The PDK used here is ASAP7 with modified .lib files: the timing, capacitance and power values were changed, while the .lef, .gds and wire RC files are unchanged. All results below are for the modified .lib, and differ from what the original PDK gives.

<file path="src/rtl/can_tx_data_sequencer.sv">
// -----------------------------------------------------------------------------
// can_tx_data_sequencer
//
// Purpose:
//   Holds the four 16-bit CAN transmit data words (CPU word addresses 0x0e,
//   0x10, 0x12, 0x14). On a transmit request it streams min(dlc, 8) payload
//   bytes, most significant byte of word0 first, to the MAC/bit-stuffing stage
//   over a valid/ready byte handshake. CPU data writes are rejected while a
//   frame is in flight. Frame end is reported with a one-cycle done pulse,
//   together with err when the frame ended on a ready-stall timeout or abort.
//
// Optional feature macro:
//   CAN_TX_ABORT_EN - adds the tx_abort input and the abort path. Without it a
//                     frame ends only by completion or stall timeout.
//
// Parameters:
//   STALL_LIMIT - consecutive byte_valid=1/byte_ready=0 cycles before the
//                 frame is dropped with err; 0 disables the timeout.
//   CNT_W       - stall counter width; must be able to hold STALL_LIMIT.
//
// Ports:
//   clk         in   system clock, everything on the rising edge
//   rst         in   synchronous reset, active-high
//   cpu_we      in   CPU write strobe for a data word
//   cpu_sel     in   [1:0] word select: 0=0x0e, 1=0x10, 2=0x12, 3=0x14
//   cpu_wdata   in   [15:0] write data
//   dlc         in   [3:0] data length code, sampled with tx_req
//   tx_req      in   transmit request pulse (honoured in IDLE only)
//   tx_abort    in   abort request (CAN_TX_ABORT_EN builds only)
//   byte_data   out  [7:0] current payload byte (0 when not sending)
//   byte_valid  out  byte_data valid
//   byte_ready  in   consumer accepts byte
//   busy        out  frame in progress (SEND or DONE)
//   done        out  one-cycle end-of-frame pulse
//   err         out  one-cycle pulse coincident with done on timeout/abort
//   wr_blocked  out  one-cycle pulse: a CPU write was rejected last cycle
//   data_rd     out  [63:0] {word3, word2, word1, word0} readback
// -----------------------------------------------------------------------------
module can_tx_data_sequencer #(
    parameter int STALL_LIMIT = 255,
    parameter int CNT_W       = 8
) (
    input  logic        clk,
    input  logic        rst,
    input  logic        cpu_we,
    input  logic [1:0]  cpu_sel,
    input  logic [15:0] cpu_wdata,
    input  logic [3:0]  dlc,
    input  logic        tx_req,
`ifdef CAN_TX_ABORT_EN
    input  logic        tx_abort,
`endif
    output logic [7:0]  byte_data,
    output logic        byte_valid,
    input  logic        byte_ready,
    output logic        busy,
    output logic        done,
    output logic        err,
    output logic        wr_blocked,
    output logic [63:0] data_rd
);

    typedef enum logic [1:0] {
        ST_IDLE = 2'd0,
        ST_SEND = 2'd1,
        ST_DONE = 2'd2
    } state_t;

    localparam logic [CNT_W-1:0] STALL_LIMIT_C = CNT_W'(STALL_LIMIT);
    localparam logic [CNT_W-1:0] CNT_ONE       = {{(CNT_W-1){1'b0}}, 1'b1};
    localparam logic [CNT_W-1:0] CNT_MAX       = {CNT_W{1'b1}};

    // -------------------------------------------------------------------------
    // State
    // -------------------------------------------------------------------------
    state_t            state_q, state_d;
    logic [2:0]        idx_q, idx_d;        // index of the byte on byte_data
    logic [3:0]        len_q, len_d;        // clamped byte count, 0..8
    logic [CNT_W-1:0]  stall_q, stall_d;    // consecutive not-ready cycles
    logic              err_flag_q, err_flag_d;
    logic              wr_blocked_q;
    logic [15:0]       words_q [4];

    // Decoded helpers
    logic              is_idle;
    logic              is_send;
    logic              is_done;
    logic [3:0]        dlc_clamped;
    logic [CNT_W-1:0]  stall_inc;
    logic              last_byte;
    logic              abort_req;
    logic [15:0]       cur_word;

    assign is_idle     = (state_q == ST_IDLE);
    assign is_send     = (state_q == ST_SEND);
    assign is_done     = (state_q == ST_DONE);
    assign dlc_clamped = (dlc > 4'd8) ? 4'd8 : dlc;
    assign stall_inc   = stall_q + CNT_ONE;
    assign last_byte   = ({1'b0, idx_q} == (len_q - 4'd1));

`ifdef CAN_TX_ABORT_EN
    assign abort_req = tx_abort;
`else
    assign abort_req = 1'b0;
`endif

    // -------------------------------------------------------------------------
    // Data word storage. Writes land only in IDLE, so the frame content is
    // frozen for the whole time busy is high. A write issued together with
    // tx_req commits at the same edge and is therefore part of the frame.
    // -------------------------------------------------------------------------
    generate
        for (genvar gi = 0; gi < 4; gi++) begin : g_word
            always_ff @(posedge clk) begin
                if (rst) begin
                    words_q[gi] <= 16'h0000;
                end else if (is_idle && cpu_we && (cpu_sel == 2'(gi))) begin
                    words_q[gi] <= cpu_wdata;
                end
            end

            assign data_rd[gi*16 +: 16] = words_q[gi];
        end
    endgenerate

    // -------------------------------------------------------------------------
    // Sequential state
    // -------------------------------------------------------------------------
    always_ff @(posedge clk) begin
        if (rst) begin
            state_q      <= ST_IDLE;
            idx_q        <= 3'd0;
            len_q        <= 4'd0;
            stall_q      <= '0;
            err_flag_q   <= 1'b0;
            wr_blocked_q <= 1'b0;
        end else begin
            state_q      <= state_d;
            idx_q        <= idx_d;
            len_q        <= len_d;
            stall_q      <= stall_d;
            err_flag_q   <= err_flag_d;
            // A write attempted while busy is dropped and flagged next cycle.
            wr_blocked_q <= cpu_we && !is_idle;
        end
    end

    // -------------------------------------------------------------------------
    // Next-state logic
    // -------------------------------------------------------------------------
    always_comb begin
        state_d    = state_q;
        idx_d      = idx_q;
        len_d      = len_q;
        stall_d    = stall_q;
        err_flag_d = err_flag_q;

        unique case (state_q)
            ST_IDLE: begin
                stall_d    = '0;
                err_flag_d = 1'b0;
                if (tx_req) begin
                    len_d   = dlc_clamped;
                    idx_d   = 3'd0;
                    state_d = (dlc_clamped == 4'd0) ? ST_DONE : ST_SEND;
                end
            end

            ST_SEND: begin
                if (byte_ready) begin
                    stall_d = '0;
                    if (last_byte) begin
                        state_d = ST_DONE;
                    end else begin
                        idx_d = idx_q + 3'd1;
                    end
                end else begin
                    // Saturate so a disabled timeout never wraps the counter.
                    if (stall_q != CNT_MAX) begin
                        stall_d = stall_inc;
                    end
                    if ((STALL_LIMIT > 0) && (stall_inc == STALL_LIMIT_C)) begin
                        state_d    = ST_DONE;
                        err_flag_d = 1'b1;
                    end
                end

                // Abort wins over everything else in SEND; a byte accepted in
                // this same cycle has still been handed over (idx/stall above
                // are irrelevant once the frame is closing).
                if (abort_req) begin
                    state_d    = ST_DONE;
                    err_flag_d = 1'b1;
                end
            end

            ST_DONE: begin
                state_d = ST_IDLE;
            end

            default: begin
                state_d = ST_IDLE;
            end
        endcase
    end

    // -------------------------------------------------------------------------
    // Outputs
    // -------------------------------------------------------------------------
    assign cur_word   = words_q[idx_q[2:1]];
    // Even index takes the high byte: word0 -> byte0=[15:8], byte1=[7:0].
    assign byte_data  = is_send ? (idx_q[0] ? cur_word[7:0] : cur_word[15:8])
                                : 8'h00;
    assign byte_valid = is_send;
    assign busy       = !is_idle;
    assign done       = is_done;
    assign err        = is_done && err_flag_q;
    assign wr_blocked = wr_blocked_q;

endmodule

</file>
<file path="config.mk">
export PLATFORM = asap7
export DESIGN_NAME = can_tx_data_sequencer
export DESIGN_NICKNAME = d
export VERILOG_FILES = /design/src/rtl/can_tx_data_sequencer.sv
export SDC_FILE = /design/constraint.sdc
export NUM_CORES = 1
export LEC_CHECK = 0
export BUFFER_PORTS_ARGS = -buffer_cell BUFx2_ASAP7_75t_R
export CAP_MARGIN = 20
export CORE_MARGIN = 1
export CORE_UTILIZATION = 40
export CORNER = TC
export DETAILED_ROUTE_END_ITERATION = 8
export PLACE_DENSITY_LB_ADDON = 0.15
export RECOVER_POWER = 50
export SYNTH_ARGS = -nofsm -noshare
export SYNTH_HDL_FRONTEND = slang
export SYNTH_SLANG_ARGS = --single-unit
export TC_NLDM_LIB_FILES = /design/modified/asap7sc7p5t_AO_RVT_TT_nldm_211120.lib /design/modified/asap7sc7p5t_INVBUF_RVT_TT_nldm_220122.lib /design/modified/asap7sc7p5t_OA_RVT_TT_nldm_211120.lib /design/modified/asap7sc7p5t_SIMPLE_RVT_TT_nldm_211120.lib /design/modified/asap7sc7p5t_SEQ_RVT_TT_nldm_220123.lib
</file>
<file path="constraint.sdc">
# times in ps, capacitances in fF
create_clock -name clk -period 1080 [get_ports clk]
set_input_delay 54 -clock clk [delete_from_list [all_inputs] [get_ports clk]]
set_output_delay 54 -clock clk [all_outputs]
set_load 0.5 [all_outputs]
</file>
<file path="asap7_excerpts/config.mk">
# From asap7/config.mk (excerpt)
# A value set with ?= is a default, which the design's own settings replace.
export DONT_USE_CELLS          = *x1p*_ASAP7* *xp*_ASAP7*
export DONT_USE_CELLS          += SDF* ICG*
export IO_PLACER_H             ?= M4
export IO_PLACER_V             ?= M5
export PLACE_DENSITY ?= 0.60
export MIN_ROUTING_LAYER       ?= M2
export MIN_CLK_ROUTING_LAYER   ?= M4
export MAX_ROUTING_LAYER       ?= M7
</file>
<file path="asap7_excerpts/tech.lef">
# From asap7/lef/asap7_tech_1x_201209.lef (excerpt)
LAYER M1
  TYPE ROUTING ;
  DIRECTION VERTICAL ;
  PITCH 0.036 ;
  WIDTH 0.018 ;
END M1
LAYER M2
  TYPE ROUTING ;
  DIRECTION HORIZONTAL ;
  WIDTH 0.018 ;
  PITCH 0.045 0.036 ;
END M2
LAYER M3
  TYPE ROUTING ;
  DIRECTION VERTICAL ;
  PITCH 0.036 ;
  WIDTH 0.018 ;
END M3
LAYER M4
  TYPE ROUTING ;
  DIRECTION HORIZONTAL ;
  PITCH 0.048 ;
  WIDTH 0.024 ;
END M4
LAYER M5
  TYPE ROUTING ;
  DIRECTION VERTICAL ;
  PITCH 0.048 ;
  WIDTH 0.024 ;
END M5
LAYER M6
  TYPE ROUTING ;
  DIRECTION HORIZONTAL ;
  PITCH 0.064 ;
  WIDTH 0.032 ;
END M6
LAYER M7
  TYPE ROUTING ;
  DIRECTION VERTICAL ;
  PITCH 0.064 ;
  WIDTH 0.032 ;
  TYPE ROUTING ;
  DIRECTION VERTICAL ;
END M7
# From asap7/lef/asap7sc7p5t_28_R_1x_220121a.lef (excerpt)
SITE asap7sc7p5t
  CLASS CORE ;
  SIZE 0.054 BY 0.270 ;
END asap7sc7p5t
</file>
<file path="asap7_excerpts/setRC.tcl">
# From asap7/setRC.tcl (excerpt)
# kohm/um and fF/um, for estimates until the routed wires are extracted.
set_layer_rc -layer M2 -resistance 4.62311E-02 -capacitance 1.84542E-01
set_layer_rc -layer M3 -resistance 3.63251E-02 -capacitance 1.53955E-01
set_layer_rc -layer M4 -resistance 2.03083E-02 -capacitance 1.89434E-01
set_layer_rc -layer M5 -resistance 1.93005E-02 -capacitance 1.71593E-01
set_layer_rc -layer M6 -resistance 1.18619E-02 -capacitance 1.76146E-01
set_layer_rc -layer M7 -resistance 1.25311E-02 -capacitance 1.47030E-01
set_wire_rc -signal -resistance 3.23151E-02 -capacitance 1.73323E-01
set_wire_rc -clock -resistance 5.13971E-02 -capacitance 1.44549E-01
</file>
<file path="asap7_excerpts/modified/cells.lib">
/* modified .lib: these are not the original PDK's values */
/* An excerpt, not the whole library; the values are the modified ones that the flow read. Cells:
   for some kinds of gate, the type with the most total area after synthesis of the first run. It
   also covers part of the worst setup path after synthesis of the first run. Delay tables are given
   for some arcs of that path, cut to the rows and columns near its slews and loads. Where several
   tables fit an arc's edges, the slowest sets its delay; tables that set no delay on this path are
   left out. Further tables are examples, with their first few index points only. Units and nominal
   conditions, the same in each file, are given once. Other cells, attributes and tables are
   omitted. */
/* /design/modified/asap7sc7p5t_AO_RVT_TT_nldm_211120.lib (modified) */
library (asap7sc7p5t_AO_RVT_TT_nldm_211120) {
  delay_model : table_lookup;
  capacitive_load_unit (1,ff);
  leakage_power_unit : "1pW";
  time_unit : "1ps";
  voltage_unit : "1V";
  nom_voltage : 0.7;
  lu_table_template (delay_template_7x7_x1) {
    variable_1 : input_net_transition;
    variable_2 : total_output_net_capacitance;
  }
  power_lut_template (power_template_7x7_x1) {
    variable_1 : input_transition_time;
    variable_2 : total_output_net_capacitance;
  }
  cell (AO32x1_ASAP7_75t_R) {
    area : 0.11664;
    leakage_power () {
      value : 123.706;
    }
    pin (Y) {
      direction : output;
      function : "(A1 * A2 * A3) + (B1 * B2)";
      timing () {
        related_pin : "A1";
        timing_sense : positive_unate;
        timing_type : combinational;
        cell_rise (delay_template_7x7_x1) {
          index_1 ("5, 10, 20");
          index_2 ("0.72, 1.44");
          values ( \
            "24.5835, 28.6607", \
            "26.0202, 30.1571", \
            "29.4286, 33.5545" \
          );
        }
      }
      internal_power () {
        related_pin : "B2";
        when : "(!A1 * !A2 * !A3 * B1)";
        rise_power (power_template_7x7_x1) {
          index_1 ("5, 10");
          index_2 ("0.72, 1.44");
          values ( \
            "0.0647218, 0.0670692", \
            "0.0631317, 0.065452" \
          );
        }
      }
    }
    pin (A1) {
      direction : input;
      capacitance : 0.487327;
    }
    pin (A2) {
      direction : input;
      capacitance : 0.404366;
    }
    pin (A3) {
      direction : input;
      capacitance : 0.451367;
    }
    pin (B1) {
      direction : input;
      capacitance : 0.429759;
    }
    pin (B2) {
      direction : input;
      capacitance : 0.389099;
    }
  }
}
/* /design/modified/asap7sc7p5t_INVBUF_RVT_TT_nldm_220122.lib (modified) */
library (asap7sc7p5t_INVBUF_RVT_TT_nldm_211120) {
  lu_table_template (delay_template_7x7_x1) {
    variable_1 : input_net_transition;
    variable_2 : total_output_net_capacitance;
  }
  cell (BUFx2_ASAP7_75t_R) {
    area : 0.0729;
    leakage_power () {
      value : 110.505;
    }
    pin (Y) {
      direction : output;
      function : "A";
      timing () {
        related_pin : "A";
        timing_sense : positive_unate;
        timing_type : combinational;
        cell_fall (delay_template_7x7_x1) {
          index_1 ("20, 40, 80");
          index_2 ("2.88, 5.76, 11.52");
          values ( \
            "53.37, 63.7108, 83.1744", \
            "66.509, 77.0243, 96.3626", \
            "84.664, 95.7206, 115.268" \
          );
        }
      }
    }
    pin (A) {
      direction : input;
      capacitance : 0.59305;
    }
  }
  cell (INVx1_ASAP7_75t_R) {
    area : 0.04374;
    leakage_power () {
      value : 31.2069;
    }
    pin (Y) {
      direction : output;
      function : "!A";
      timing () {
        related_pin : "A";
        timing_sense : negative_unate;
        timing_type : combinational;
        cell_fall (delay_template_7x7_x1) {
          index_1 ("20, 40, 80");
          index_2 ("2.88, 5.76, 11.52");
          values ( \
            "36.6194, 55.117, 92.334", \
            "48.9206, 69.7475, 106.773", \
            "66.0612, 93.8136, 135.392" \
          );
        }
      }
    }
    pin (A) {
      direction : input;
      capacitance : 0.675722;
    }
  }
}
/* /design/modified/asap7sc7p5t_OA_RVT_TT_nldm_211120.lib (modified) */
library (asap7sc7p5t_OA_RVT_TT_nldm_211120) {
  lu_table_template (delay_template_7x7_x1) {
    variable_1 : input_net_transition;
    variable_2 : total_output_net_capacitance;
  }
  power_lut_template (power_template_7x7_x1) {
    variable_1 : input_transition_time;
    variable_2 : total_output_net_capacitance;
  }
  cell (OA211x2_ASAP7_75t_R) {
    area : 0.11664;
    pin (Y) {
      direction : output;
      function : "(A1 * B * C) + (A2 * B * C)";
      timing () {
        related_pin : "C";
        timing_sense : positive_unate;
        timing_type : combinational;
        when : "(A1 * A2 * B)";
        cell_fall (delay_template_7x7_x1) {
          index_1 ("40, 80, 160");
          index_2 ("1.44, 2.88");
          values ( \
            "82.6248, 89.3779", \
            "106.392, 113.254", \
            "143.588, 151.218" \
          );
        }
      }
    }
    pin (A1) {
      direction : input;
      capacitance : 0.605234;
    }
    pin (A2) {
      direction : input;
      capacitance : 0.640966;
    }
    pin (B) {
      direction : input;
      capacitance : 0.488327;
    }
    pin (C) {
      direction : input;
      capacitance : 0.501523;
    }
  }
  cell (OA21x2_ASAP7_75t_R) {
    area : 0.10206;
    leakage_power () {
      value : 96.0239;
    }
    pin (Y) {
      direction : output;
      function : "(A1 * B) + (A2 * B)";
      internal_power () {
        related_pin : "B";
        when : "(!A1 * A2)";
        rise_power (power_template_7x7_x1) {
          index_1 ("5, 10");
          index_2 ("1.44, 2.88, 5.76");
          values ( \
            "0.108128, 0.113353, 0.118655", \
            "0.105823, 0.110891, 0.116328" \
          );
        }
      }
    }
    pin (A1) {
      direction : input;
      capacitance : 0.687808;
    }
    pin (A2) {
      direction : input;
      capacitance : 0.725265;
    }
    pin (B) {
      direction : input;
      capacitance : 0.710091;
    }
  }
}
/* /design/modified/asap7sc7p5t_SIMPLE_RVT_TT_nldm_211120.lib (modified) */
library (asap7sc7p5t_SIMPLE_RVT_TT_nldm_211120) {
  lu_table_template (delay_template_7x7_x1) {
    variable_1 : input_net_transition;
    variable_2 : total_output_net_capacitance;
  }
  cell (AND3x1_ASAP7_75t_R) {
    area : 0.08748;
    leakage_power () {
      value : 59.4484;
    }
    pin (Y) {
      direction : output;
      function : "(A * B * C)";
      timing () {
        related_pin : "C";
        timing_sense : positive_unate;
        timing_type : combinational;
        cell_fall (delay_template_7x7_x1) {
          index_1 ("10, 20, 40");
          index_2 ("0.72, 1.44, 2.88");
          values ( \
            "24.7367, 28.6394, 35.7844", \
            "29.7135, 33.6048, 40.7666", \
            "37.6675, 41.7235, 49.0681" \
          );
        }
      }
    }
    pin (A) {
      direction : input;
      capacitance : 0.572062;
    }
    pin (B) {
      direction : input;
      capacitance : 0.536425;
    }
    pin (C) {
      direction : input;
      capacitance : 0.535721;
    }
  }
  cell (NAND2x1_ASAP7_75t_R) {
    area : 0.08748;
    leakage_power () {
      value : 84.849;
    }
    pin (Y) {
      direction : output;
      function : "(!A) + (!B)";
      timing () {
        related_pin : "A";
        timing_sense : negative_unate;
        timing_type : combinational;
        cell_rise (delay_template_7x7_x1) {
          index_1 ("5, 10");
          index_2 ("0.72, 1.44, 2.88");
          values ( \
            "14.0091, 18.0108, 25.8158", \
            "16.3249, 20.4579, 28.2369" \
          );
        }
      }
    }
    pin (A) {
      direction : input;
      capacitance : 0.970379;
    }
    pin (B) {
      direction : input;
      capacitance : 0.970524;
    }
  }
  cell (NOR2x1_ASAP7_75t_R) {
    area : 0.08748;
    leakage_power () {
      value : 75.4978;
    }
    pin (Y) {
      direction : output;
      function : "(!A * !B)";
      timing () {
        related_pin : "A";
        timing_sense : negative_unate;
        timing_type : combinational;
        cell_rise (delay_template_7x7_x1) {
          index_1 ("5, 10, 20");
          index_2 ("0.72, 1.44");
          values ( \
            "11.6802, 15.211", \
            "13.5724, 17.1312", \
            "16.5768, 20.5368" \
          );
        }
      }
    }
    pin (A) {
      direction : input;
      capacitance : 0.86117;
    }
    pin (B) {
      direction : input;
      capacitance : 0.874775;
    }
  }
  cell (OR3x1_ASAP7_75t_R) {
    area : 0.08748;
    leakage_power () {
      value : 105.702;
    }
    pin (Y) {
      direction : output;
      function : "(A) + (B) + (C)";
      timing () {
        related_pin : "B";
        timing_sense : positive_unate;
        timing_type : combinational;
        cell_fall (delay_template_7x7_x1) {
          index_1 ("10, 20, 40, 80");
          index_2 ("0.72, 1.44, 2.88");
          values ( \
            "41.1417, 46.3049, 54.8554", \
            "44.5912, 49.7566, 58.3021", \
            "51.0428, 56.2712, 64.8868", \
            "60.7552, 66.2504, 75.1689" \
          );
        }
      }
    }
    pin (A) {
      direction : input;
      capacitance : 0.680235;
    }
    pin (B) {
      direction : input;
      capacitance : 0.636021;
    }
    pin (C) {
      direction : input;
      capacitance : 0.63635;
    }
  }
  cell (XNOR2x2_ASAP7_75t_R) {
    area : 0.16038;
    leakage_power () {
      value : 137.191;
    }
    pin (Y) {
      direction : output;
      function : "(A * B) + (!A * !B)";
      timing () {
        related_pin : "A";
        timing_sense : positive_unate;
        timing_type : combinational;
        when : "B";
        cell_rise (delay_template_7x7_x1) {
          index_1 ("5, 10");
          index_2 ("1.44, 2.88, 5.76");
          values ( \
            "41.56, 48.5739, 60.6189", \
            "43.7513, 50.7642, 62.8116" \
          );
        }
      }
    }
    pin (A) {
      direction : input;
      capacitance : 0.992108;
    }
    pin (B) {
      direction : input;
      capacitance : 0.959155;
    }
  }
}
/* /design/modified/asap7sc7p5t_SEQ_RVT_TT_nldm_220123.lib (modified) */
library (asap7sc7p5t_SEQ_RVT_TT_nldm_220123) {
  lu_table_template (delay_template_7x7) {
    variable_1 : input_net_transition;
    variable_2 : total_output_net_capacitance;
  }
  power_lut_template (passive_power_template_7x1) {
    variable_1 : input_transition_time;
  }
  cell (DFFHQNx1_ASAP7_75t_R) {
    area : 0.2916;
    leakage_power () {
      value : 243.521;
    }
    pin (QN) {
      direction : output;
      function : "IQN";
      timing () {
        related_pin : "CLK";
        timing_sense : non_unate;
        timing_type : rising_edge;
        cell_rise (delay_template_7x7) {
          index_1 ("5, 10");
          index_2 ("1.44, 2.88, 5.76");
          values ( \
            "62.6278, 72.2308, 88.333", \
            "64.7225, 74.3276, 90.4277" \
          );
        }
      }
    }
    pin (CLK) {
      direction : input;
      capacitance : 0.422515;
      internal_power () {
        when : "(!D * !QN)";
        fall_power (passive_power_template_7x1) {
          index_1 ("5, 10, 20");
          values ( \
            "0.516453, 0.513365, 0.508055" \
          );
        }
      }
    }
    pin (D) {
      direction : input;
      capacitance : 0.497352;
    }
    ff (IQN,IQNN) {
      clocked_on : "CLK";
      next_state : "!D";
    }
  }
}
</file>
(results with the modified .lib)
---- Yosys cells after proc, flatten, opt, wreduce, memory -nomap -nowiden ----
Memory sizes are Yosys's and may differ from the RTL's. A register that Yosys moved wholly into a read port is not among the register bits.
Index checks and enable logic that the tools add are counted.
Widths: inputs -> output; s select.
storage, ports and cells
  bits in registers ....................... 19
  latch bits .............................. 0
  RAM bits ................................ 64
  ROM bits ................................ 0
  bits of input ports ..................... 27
  output and inout bits ................... 77
  logic and storage cells ................. 87
  memories ................................ 1
cells by class
  add/subtract/negate cells ............... 3
  multiply operators ...................... 0
  divide/modulo/power cells ............... 0
  magnitude comparators ................... 1
  equal/unequal tests ..................... 16
  shift operators ......................... 0
  multiplexer cells ....................... 39
  bitwise operators ....................... 4
  reductions and logical operators ........ 17
memory list
  memory   depth  bits a word  read ports  clocked after memory_dff  wr ports  line  source
  words_q  4      16           5           1                         4         82    logic [15:0] words_q [4];
operator list
  operator             number
  $mux 16              4
  $mux 8               4
  $mux 1               16
  $pmux 8 s2           1
  $mux 2               7
  $mux 3               3
  $ne 3x2->1 const B   3
  $add 8x1->8 const B  1
  $eq 8x8->1 const B   1
  $ne 2x2->1 const B   4
  $ne 8x8->1 const B   1
  $logic_and 1x1->1    7
  $eq 2x2->1 const B   3
  $pmux 3 s2           1
  $reduce_and 3->1     2
  $eq 2x1->1 const B   2
  $eq 3x4->1           1
  $gt 4x4->1 const B   1
  $logic_not 2->1      2
  $logic_not 4->1      1
  $mux 4               1
  $or 1x1->1           4
  $pmux 2 s2           1
  $reduce_and 2->1     2
  7 further kinds      7

---- Logic depth before layout (Yosys ltp) ----
Gate-level depths: netlist of the first run.
  depth in word-level cells ............... 7
  mapped depth ............................ 7
  depth with buffers taken out ............ 6

---- Least setup slack after synthesis of the first run ----
OpenSTA, ideal clock, no wires.
  kind .................................... reg2out
  start point ............................. register (tool-made name)
  end point ............................... output byte_data[5]
  arrival ................................. 382.3 ps
  data required time ...................... 1026.0 ps
  path slack .............................. 643.7 ps
  cell stages (with the launch flop) ...... 6
  path through ............................ DFFHQNx1 INVx1 BUFx2 OA211x2 OR3x1 AND3x1
RTL lines
  what       line  source
  to (decl)  53    output logic [7:0] byte_data,

---- Use of the excerpt's cells after synthesis of the first run ----
instances and area
  cell                           number  total area (µm²)
  DFFHQNx1                       85      24.786
  OA21x2                         57      5.817
  AO32x1                         49      5.715
  INVx1                          102     4.461
  OA211x2                        36      4.199
  OR3x1                          44      3.849
  NAND2x1                        37      3.237
  BUFx2                          30      2.187
  AND3x1                         18      1.575
  NOR2x1                         11      0.962
  XNOR2x2                        4       0.642
  types not in the excerpt (22)  73      7.888
  total                          546     65.318

---- Worst setup path after synthesis of the first run, arc by arc ----
OpenSTA, ideal clock, no wires.
launch
  kind .................................... reg2out
  clock arrival at the launching flip-flop .. 0.0 ps
arcs
  cell      timing arc  edges         input slew (ps)  fanout  load (fF)  arc delay (ps)  output arrival (ps)
  DFFHQNx1  CLK to QN   rise to rise  0.0              8       4.28       78.0            78.0
  INVx1     A to Y      rise to fall  58.8             7       3.54       62.5            140.4
  BUFx2     A to Y      fall to fall  72.1             10      4.91       88.8            229.2
  OA211x2   C to Y      fall to fall  45.6             1       0.64       82.1            311.4
  OR3x1     B to Y      fall to fall  21.6             1       0.52       43.7            355.1
  AND3x1    C to Y      fall to fall  17.5             1       0.50       27.3            382.3
end of the path
  arrival ................................. 382.3 ps
  data required time ...................... 1026.0 ps
  path slack .............................. 643.7 ps

(results with the modified .lib)
==> results.cfg, run 1 <==
[power]
pwr_density_cell_nw_per_um2 = 2240
combinationalPowerShare = 0.193
power.total_uw = 173
p_sw_uw = 53.8
pwr-share-seq = 0.536
clkPwrFrac = 0.271
swShare = 0.311
ir_drop_mv = 0.629
intPower_uw = 119
p_leak_nw = 63.1

[logic_synthesis]
ys_seq_area_frac = 0.379
synth_commonest_cells = INVx1, DFFHQNx1, OA21x2
synthFlopType = DFFHQNx1
synth_top_area_frac = 0.379
syn_inst = 546
yosysUniqueCellTypes = 33
synthesis.area_um2 = 65.3
yosysTopAreaCell = DFFHQNx1
yosysMostFrequentCell = INVx1
async_flop_share = 0
ys_warn_count = 1
yosys-top-cells-area = DFFHQNx1, OA21x2, AO32x1, INVx1, OA211x2
synth-seq-cells = 85
syn_nets = 573
syn_area_per_cell_um2 = 0.120

[die]
die_h_um = 14.8
ioPinCount = 104
fp-row-count = 47
die_w_um = 14.8
start_util = 0.404
coreArea_um2 = 162
die_area_um2 = 218

[global_route]
grt_first_pass_wirelength_mm = 2.53
track_usage = 0.0943
grt_max_degree = 65
overflow = 0
grt_pass1_vias = 4889

[clocking]
cts_buffers = 9
clk_latency_ps = 144
htree_levels = 3
clock_sinks = 85
cts_tree = built
cts_setup_buffers = 0
clk_pin_slew_ps = 50
hold_buffers = 41
cts_buffer_depth = 2
clockRootBuffer = BUFx4
post_cts_resized = 0

[detailed_routing]
drtPass1Iterations = 4
wl_per_cell_um = 2.25
viasPerCell = 7.24
vias = 5558
drc_errors = 0
drt-total-wl_mm = 1.73
final_antenna_net_count = 0
drtIter0Drc = 148

[timing]
post-route-min-period_ps = 834
hold_violations = 0
slew_violations = 61
worst_pin_slew_ps = 374
rsz0062_at_grt = false
worst_slack_ps = 246
slew_headroom = -0.168
max_freq_ghz = 1.20
tns_ps = 0
setup_violations = 0
layout_worst_path_cycle_share = 0.773
skew_ps = 9.01

[worst_setup_path]
worstPathCellList = INVx1 -> OA211x2 -> OR3x1 -> AND3x1 -> BUFx2
cp-end-kind = primary output
slowest_stage = INVx1
critical-path-top-delay-family = buffers and inverters
r2r-start = state_q[0]
critical_path.max_stage_delay_ps = 188
worst-setup-path-type = reg -> out
crit_fanout = 17
worstPathRequired_ps = 1026
cp-start-kind = flip-flop
crit_arrival_ps = 781
critical_path_buf_inv_count = 2

[cells_and_area]
ff_latch_area_um2 = 24.8
diodes = 0
nets = 696
fillers = 901
drive_above_1_share = 0.432
area_delta_synth_final_pct = 18.6
multi_input_area_um2 = 32.3

[placement]
portBuffers = 103
place_congestion = 0.566
hpwl_mm = 1.16
pre_cts_ws_ps = 404

[run]
maxCapViolCount = 0

[hold_path]
hold_path.class = in -> reg
hp-start = cpu_wdata[5]

[outcome]
failed_checks = max-slew violations
status = finished with violations
==> area by class of cell <==
| class | instances | area share |
|---|---|---|
| clock inverter | 3 | 0.00264 |
| multi-input combinational | 314 | 0.417 |
| timing repair buffer | 155 | 0.146 |
| inverter | 104 | 0.0593 |
| tap | 94 | 0.0354 |
| sequential | 85 | 0.320 |
| clock buffer | 13 | 0.0196 |
==> flip-flops by register name, summed over array words and instances, names as in the netlist, named ones only <==
| signal | cells |
|---|---|
| err_flag_q | 1 |
| idx_q | 3 |
| len_q | 4 |
| stall_q | 8 |
| state_q | 2 |
| words_q | 64 |
| wr_blocked | 1 |
==> stage by stage <==
stage / cell area, um^2 / utilization / hold slack (ps) / instances
after floorplan: 65.3 / - / 59.2 / 546
after global placement: 72.1 / 0.446 / 70.9 / 701
after detailed placement: 72.1 / 0.446 / 71.5 / 701
after CTS: 76.8 / 0.475 / 2.44 / 758
after global routing: 77.4 / 0.479 / 0.554 / 768
final: 77.4 / 0.479 / 7.79 / 768
==> layout by cell type, fill, tap and decap left out, drive strengths merged <==
cell type	n
DFFHQN	85
AOI211	2
AO21	23
NOR3	1
OA31	1
OR4	4
AOI21	3
INV	107
OR5	1
NAND2	38
AND2	8
NOR2	11
XNOR2	4
OR3	47
OA211	36
OA21	57
OR2	3
OAI21	2
AO221	1
BUF	168
AO32	49
AO31	1
AND3	19
AND4	1
AND5	1
AOI221	1
==> metal layers <==
layer / part of all wire / track usage / up-vias / wire, um
M1: - / - / 2141 / -
M2: 0.39 / 0.228 / 2918 / 680
M3: 0.44 / 0.170 / 429 / 761
M4: 0.13 / 0.0334 / 70 / 227
M5: 0.035 / 0.0325 / 0 / 61
M6: 0 / 0 / 0 / 0
M7: 0 / 0 / - / 0
==> tightest hold or removal path, cell delays in order <==
cell,delay [ps]
BUFx2,29
BUFx2,48
OA21x2,46
==> cell families (layout without fill, tap and decap cells) <==
group / count (synthesis) / count (layout) / synth area share
flops: 85 / 85 / 0.379
buf+inv: 147 / 275 / 0.126
simple gates: 134 / 134 / 0.186
compound gates: 176 / 176 / 0.298
xor+xnor: 4 / 4 / 0.00982
==> power groups by stage <==
stage          clock network (mW)  logic [mW]  registers (mW)
6_report                   0.0469      0.0335          0.0929
5_1_grt                    0.0505      0.0355          0.0933
4_1_cts                    0.0476      0.0332          0.0929
3_5_place_dp                    0      0.0313          0.0968
3_3_place_gp                    0      0.0312          0.0968
2_1_floorplan                   0      0.0237          0.0957
==> worst paths after layout <==
check / endpoint / slack [ps] / depth (start not counted)
worst max-delay path: byte_data[3] / 246 / 5
worst min-delay path: words_q[2][5] / 8 / 3
worst max register to register: idx_q[2] / 468 / 6
worst min register to register: stall_q[7] / 72 / 1
No activity file was read; power rests on OpenSTA's default activity.
==> run 2: changes to the inputs <==
Clock period 1080 ps to 830 ps, I/O delays scaled along.
(results with the modified .lib)
==> run 2 against run 1 <==
The flow still finishes with violations (max-slew violations). Via count about the same. Routed wire length rose by 4.0%. Register-to-register slack worse by 260 ps. Sequential share of layout area increased by 0.16 points. Worst hold slack improved by 6.1 ps. Critical path type unchanged. Clock skew shrank 0.59 ps. First-iteration DRC count grew 6.1%. Sequential cell count stayed put.
==> results.cfg, run 2 (same netlist as run 1, synthesis figures left out) <==
[run]
maxCapViolCount = 0

[die]
start_util = 0.404
coreArea_um2 = 162
die_h_um = 14.8
die_area_um2 = 218
fp-row-count = 47
die_w_um = 14.8
ioPinCount = 104

[timing]
hold_violations = 0
max_freq_ghz = 1.30
setup_violations = 0
layout_worst_path_cycle_share = 0.925
worst_slack_ps = 62.6
slew_headroom = -0.227
slew_violations = 61
worst_pin_slew_ps = 393
rsz0062_at_grt = false
post-route-min-period_ps = 767
tns_ps = 0
skew_ps = 8.43

[cells_and_area]
area_delta_synth_final_pct = 18.0
drive_above_1_share = 0.429
largest_register_ffs = 64
most-common-layout-cells = BUFx2, INVx1, DFFHQNx1
final_cell_count_no_fill = 765
top_regs = words_q: 64 flops, stall_q: 8 flops, len_q: 4 flops
top_register = words_q
nets = 693
diodes = 0
final_common_cell = BUFx2

[placement]
hpwl_mm = 1.24
dp_cells = 703
place_congestion = 0.577
portBuffers = 103
pre_cts_ws_ps = 226

[power]
intPower_uw = 152
swShare = 0.321
clkPwrFrac = 0.263
pwr_density_cell_nw_per_um2 = 2900
combinationalPowerShare = 0.196
p_leak_nw = 62.7
ir_drop_mv = 0.789
power.total_uw = 224
pwr-share-seq = 0.541
p_sw_uw = 71.9

[global_route]
grt_pass1_vias = 4943
track_usage = 0.0989
overflow = 0
grt_max_degree = 65
grt_first_pass_wirelength_mm = 2.64

[worst_setup_path]
cp-start-kind = flip-flop
crit_fanout = 17
worstPathRequired_ps = 789
worst-setup-path-type = reg -> out
cp-end-kind = primary output
crit_arrival_ps = 726

[clocking]
clockRootBuffer = BUFx4
cts_tree = built
clk_pin_slew_ps = 51
clock_sinks = 85
clk_latency_ps = 144
htree_levels = 3
cts_buffer_depth = 2
cts_buffers = 9

[detailed_routing]
drc_errors = 0
wl_per_cell_um = 2.35
drt-total-wl_mm = 1.80
viasPerCell = 7.26
drtPass1Iterations = 5
vias = 5555
final_antenna_net_count = 0
drtIter0Drc = 157

[outcome]
status = finished with violations
failed_checks = max-slew violations

[hold_path]
hold_path.class = in -> reg
[run 2: through the flow]
step / hold slack [ps] / utilization / cell area (um^2)
after detailed placement: 71.5 / 0.447 / 72.2
final: 13.9 / 0.477 / 77.1
after global routing: 6.03 / 0.477 / 77.1
after CTS: 4.03 / 0.475 / 76.9
after global placement: 70.5 / 0.447 / 72.2
after floorplan: 46.7 / - / 65.3
[run 2: path summary, 6_finish.rpt]
| check | start | cells past startpoint | slack [ps] | to |
|---|---|---|---|---|
| max | flip-flop | 5 | 63 | byte_data[1] |
| min | cpu_wdata[0] | 4 | 14 | words_q[3][0] |
| max reg2reg | state_q[0] | 6 | 210 | flip-flop |
| min reg2reg | stall_q[7] | 1 | 72 | stall_q[7] |
[run 2: cell type report]
type                       instances  area (um^2)
inverter                         104         4.59
sequential                        85         24.8
fill                             929         84.7
clock buffer                      11         1.17
multi-input combinational        314         32.3
timing repair buffer             152         11.1
tap                               94         2.74
clock inverter                     5        0.365
[run 2: what timing repair did]
item / in CTS / in global routing
setup buffers: 0 / 0
endpoints found under the hold margin: 74 / 3
gates resized for setup: 0 / 0
hold buffers: 43 / 3
endpoints found under the setup margin: 0 / 0
[run 2: power groups by stage]
stage	logic [mW]	clock network, mW	registers [mW]
after global routing	0.0465	0.0634	0.122
after detailed placement	0.0413	0	0.126
final	0.0439	0.0588	0.121
after CTS	0.0438	0.0595	0.121
after floorplan	0.0309	0	0.124
after global placement	0.0411	0	0.126
[run 2: routing by layer]
layer / track usage / vias to the layer above / wire (um)
M2: 0.242 / 2947 / 706
M7: 0 / - / 0
M5: 0.0327 / 0 / 69
M4: 0.0367 / 76 / 241
M1: - / 2135 / -
M3: 0.175 / 397 / 783
M6: 0 / 0 / 0
[run 2: worst max-delay path, stage by stage, from the launching register on]
cell,delay [ps]
DFFHQNx1,134
INVx1,164
OA211x2,157
OR3x1,50
AND3x1,31
BUFx2,44
==> run 3: changes to the inputs <==
Settings changed: BUFFER_PORTS_ARGS -buffer_cell BUFx2_ASAP7_75t_R to -buffer_cell BUFx3_ASAP7_75t_R.
(results with the modified .lib)
==> run 3 against run 2 <==
Largest cell class unchanged. The run still ends with max-slew violations unresolved. Combinational power increased by 1%. Via count fell by 0.92%. Global-route usage is 0.17 points lower.
==> results.cfg, run 3 (same netlist as run 1, synthesis figures left out) <==
[outcome]
status = finished with violations
failed_checks = max-slew violations

[timing]
rsz0062_at_grt = false
slew_headroom = -0.197
setup_violations = 0
post-route-min-period_ps = 753
hold_violations = 0
worst_pin_slew_ps = 383
layout_worst_path_cycle_share = 0.907
slew_violations = 61
skew_ps = 9.07
max_freq_ghz = 1.33
tns_ps = 0

[detailed_routing]
drtPass1Iterations = 4
wl_per_cell_um = 2.29
drt-total-wl_mm = 1.76
drtIter0Drc = 159
drc_errors = 0
vias = 5504
final_antenna_net_count = 0
viasPerCell = 7.18
wl_m2_um = 710
dr_wl_m3_um = 766
wl_m4_um = 226

[worst_setup_path]
cp-end-kind = primary output
reg2reg_to = idx_q[2]
reg2reg_slack_ps = 218
cp-start-kind = flip-flop
worst-setup-path-type = reg -> out
crit_arrival_ps = 711
worstPathRequired_ps = 789
crit_fanout = 17
reg2regPathDepth = 6
r2r-start = state_q[0]

[placement]
placed_area_um2 = 73.7
hpwl_mm = 1.23
place_congestion = 0.571
portBuffers = 103

[cells_and_area]
drive_above_1_share = 0.431
nets = 695
area_delta_synth_final_pct = 18.9
diodes = 0
utilization = 0.480
fillers = 898
final_common_cell = BUFx2
multi_input_area_um2 = 32.3
largest_register_ffs = 64
top_regs = words_q: 64 flops, stall_q: 8 flops, len_q: 4 flops
top_register = words_q
finalInstanceArea_um2 = 77.6
most-common-layout-cells = BUFx2, INVx1, DFFHQNx1
ff_latch_area_um2 = 24.8

[power]
ir_drop_mv = 0.792
clkPwrFrac = 0.248
pwr_density_cell_nw_per_um2 = 2830
combinationalPowerShare = 0.202
intPower_uw = 151
pwr-share-seq = 0.550
swShare = 0.313
p_sw_uw = 68.9
p_leak_nw = 64.1

[global_route]
grt_first_pass_wirelength_mm = 2.57
track_usage = 0.0972
grt_max_degree = 61
overflow = 0
grt_pass1_vias = 4822

[hold_path]
hold_path.class = in -> reg
whs_endpoint = err_flag_q
hp-start = byte_ready
whs_path_depth = 5

[die]
start_util = 0.404
die_h_um = 14.8
fp-row-count = 47
ioPinCount = 104
coreArea_um2 = 162
die_w_um = 14.8
die_area_um2 = 218

[clocking]
cts_tree = built
cts_buffers = 9
cts_setup_buffers = 0
htree_levels = 3
hold_buffers = 45
cts_buffer_depth = 2
post_cts_resized = 0
clk_pin_slew_ps = 50
clock_sinks = 85
clk_latency_ps = 143
clockRootBuffer = BUFx4

[run]
maxCapViolCount = 0
==> run 3: critical path: stages, from the launching register on <==
cell	delay, ps
DFFHQNx1	129
INVx1	161
OA211x2	156
OR3x1	48
AND3x1	33
BUFx3	43
==> run 3: how the worst max path moves through the flow <==
stage,from,to,cells after the start
2_1_floorplan,flip-flop,byte_data[5],5
3_3_place_gp,state_q[0],flip-flop,6
3_5_place_dp,state_q[0],flip-flop,6
4_1_cts,flip-flop,byte_data[4],5
5_1_grt,flip-flop,byte_data[4],5
6_report,flip-flop,byte_data[5],5
==> run 3: stage by stage <==
stage / hold WS (ps) / std cells / power (mW) / setup WS [ps]
detailed placement: 70.5 / 703 / 0.169 / 231
global placement: 70.4 / 703 / 0.169 / 246
CTS: 2.52 / 764 / 0.222 / 84.0
global route: 2.19 / 767 / 0.227 / 49.8
finish: 8.45 / 767 / 0.220 / 77.4
floorplan: 46.7 / 546 / 0.155 / 406
==> run 3: layout make-up <==
class                      instances  share of cell area
clock inverter                     2             0.00188
multi-input combinational        314               0.416
inverter                         104              0.0592
sequential                        85               0.320
timing repair buffer             154               0.152
clock buffer                      14              0.0165
tap                               94              0.0353
==> run 3: layer usage <==
layer | track usage | up-vias
M1 | - | 2139
M2 | 0.239 | 2909
M3 | 0.177 | 384
M4 | 0.0358 | 70
M5 | 0.0244 | 2
M6 | 0 | 0
M7 | 0 | -
==> run 3: power by group through the flow <==
stage               sequential [mW]  combinational [mW]  clock [mW]
floorplan                     0.124              0.0309           0
global placement              0.126              0.0430           0
detailed placement            0.126              0.0431           0
CTS                           0.121              0.0458      0.0548
global route                  0.121              0.0472      0.0582
finish                        0.121              0.0444      0.0545
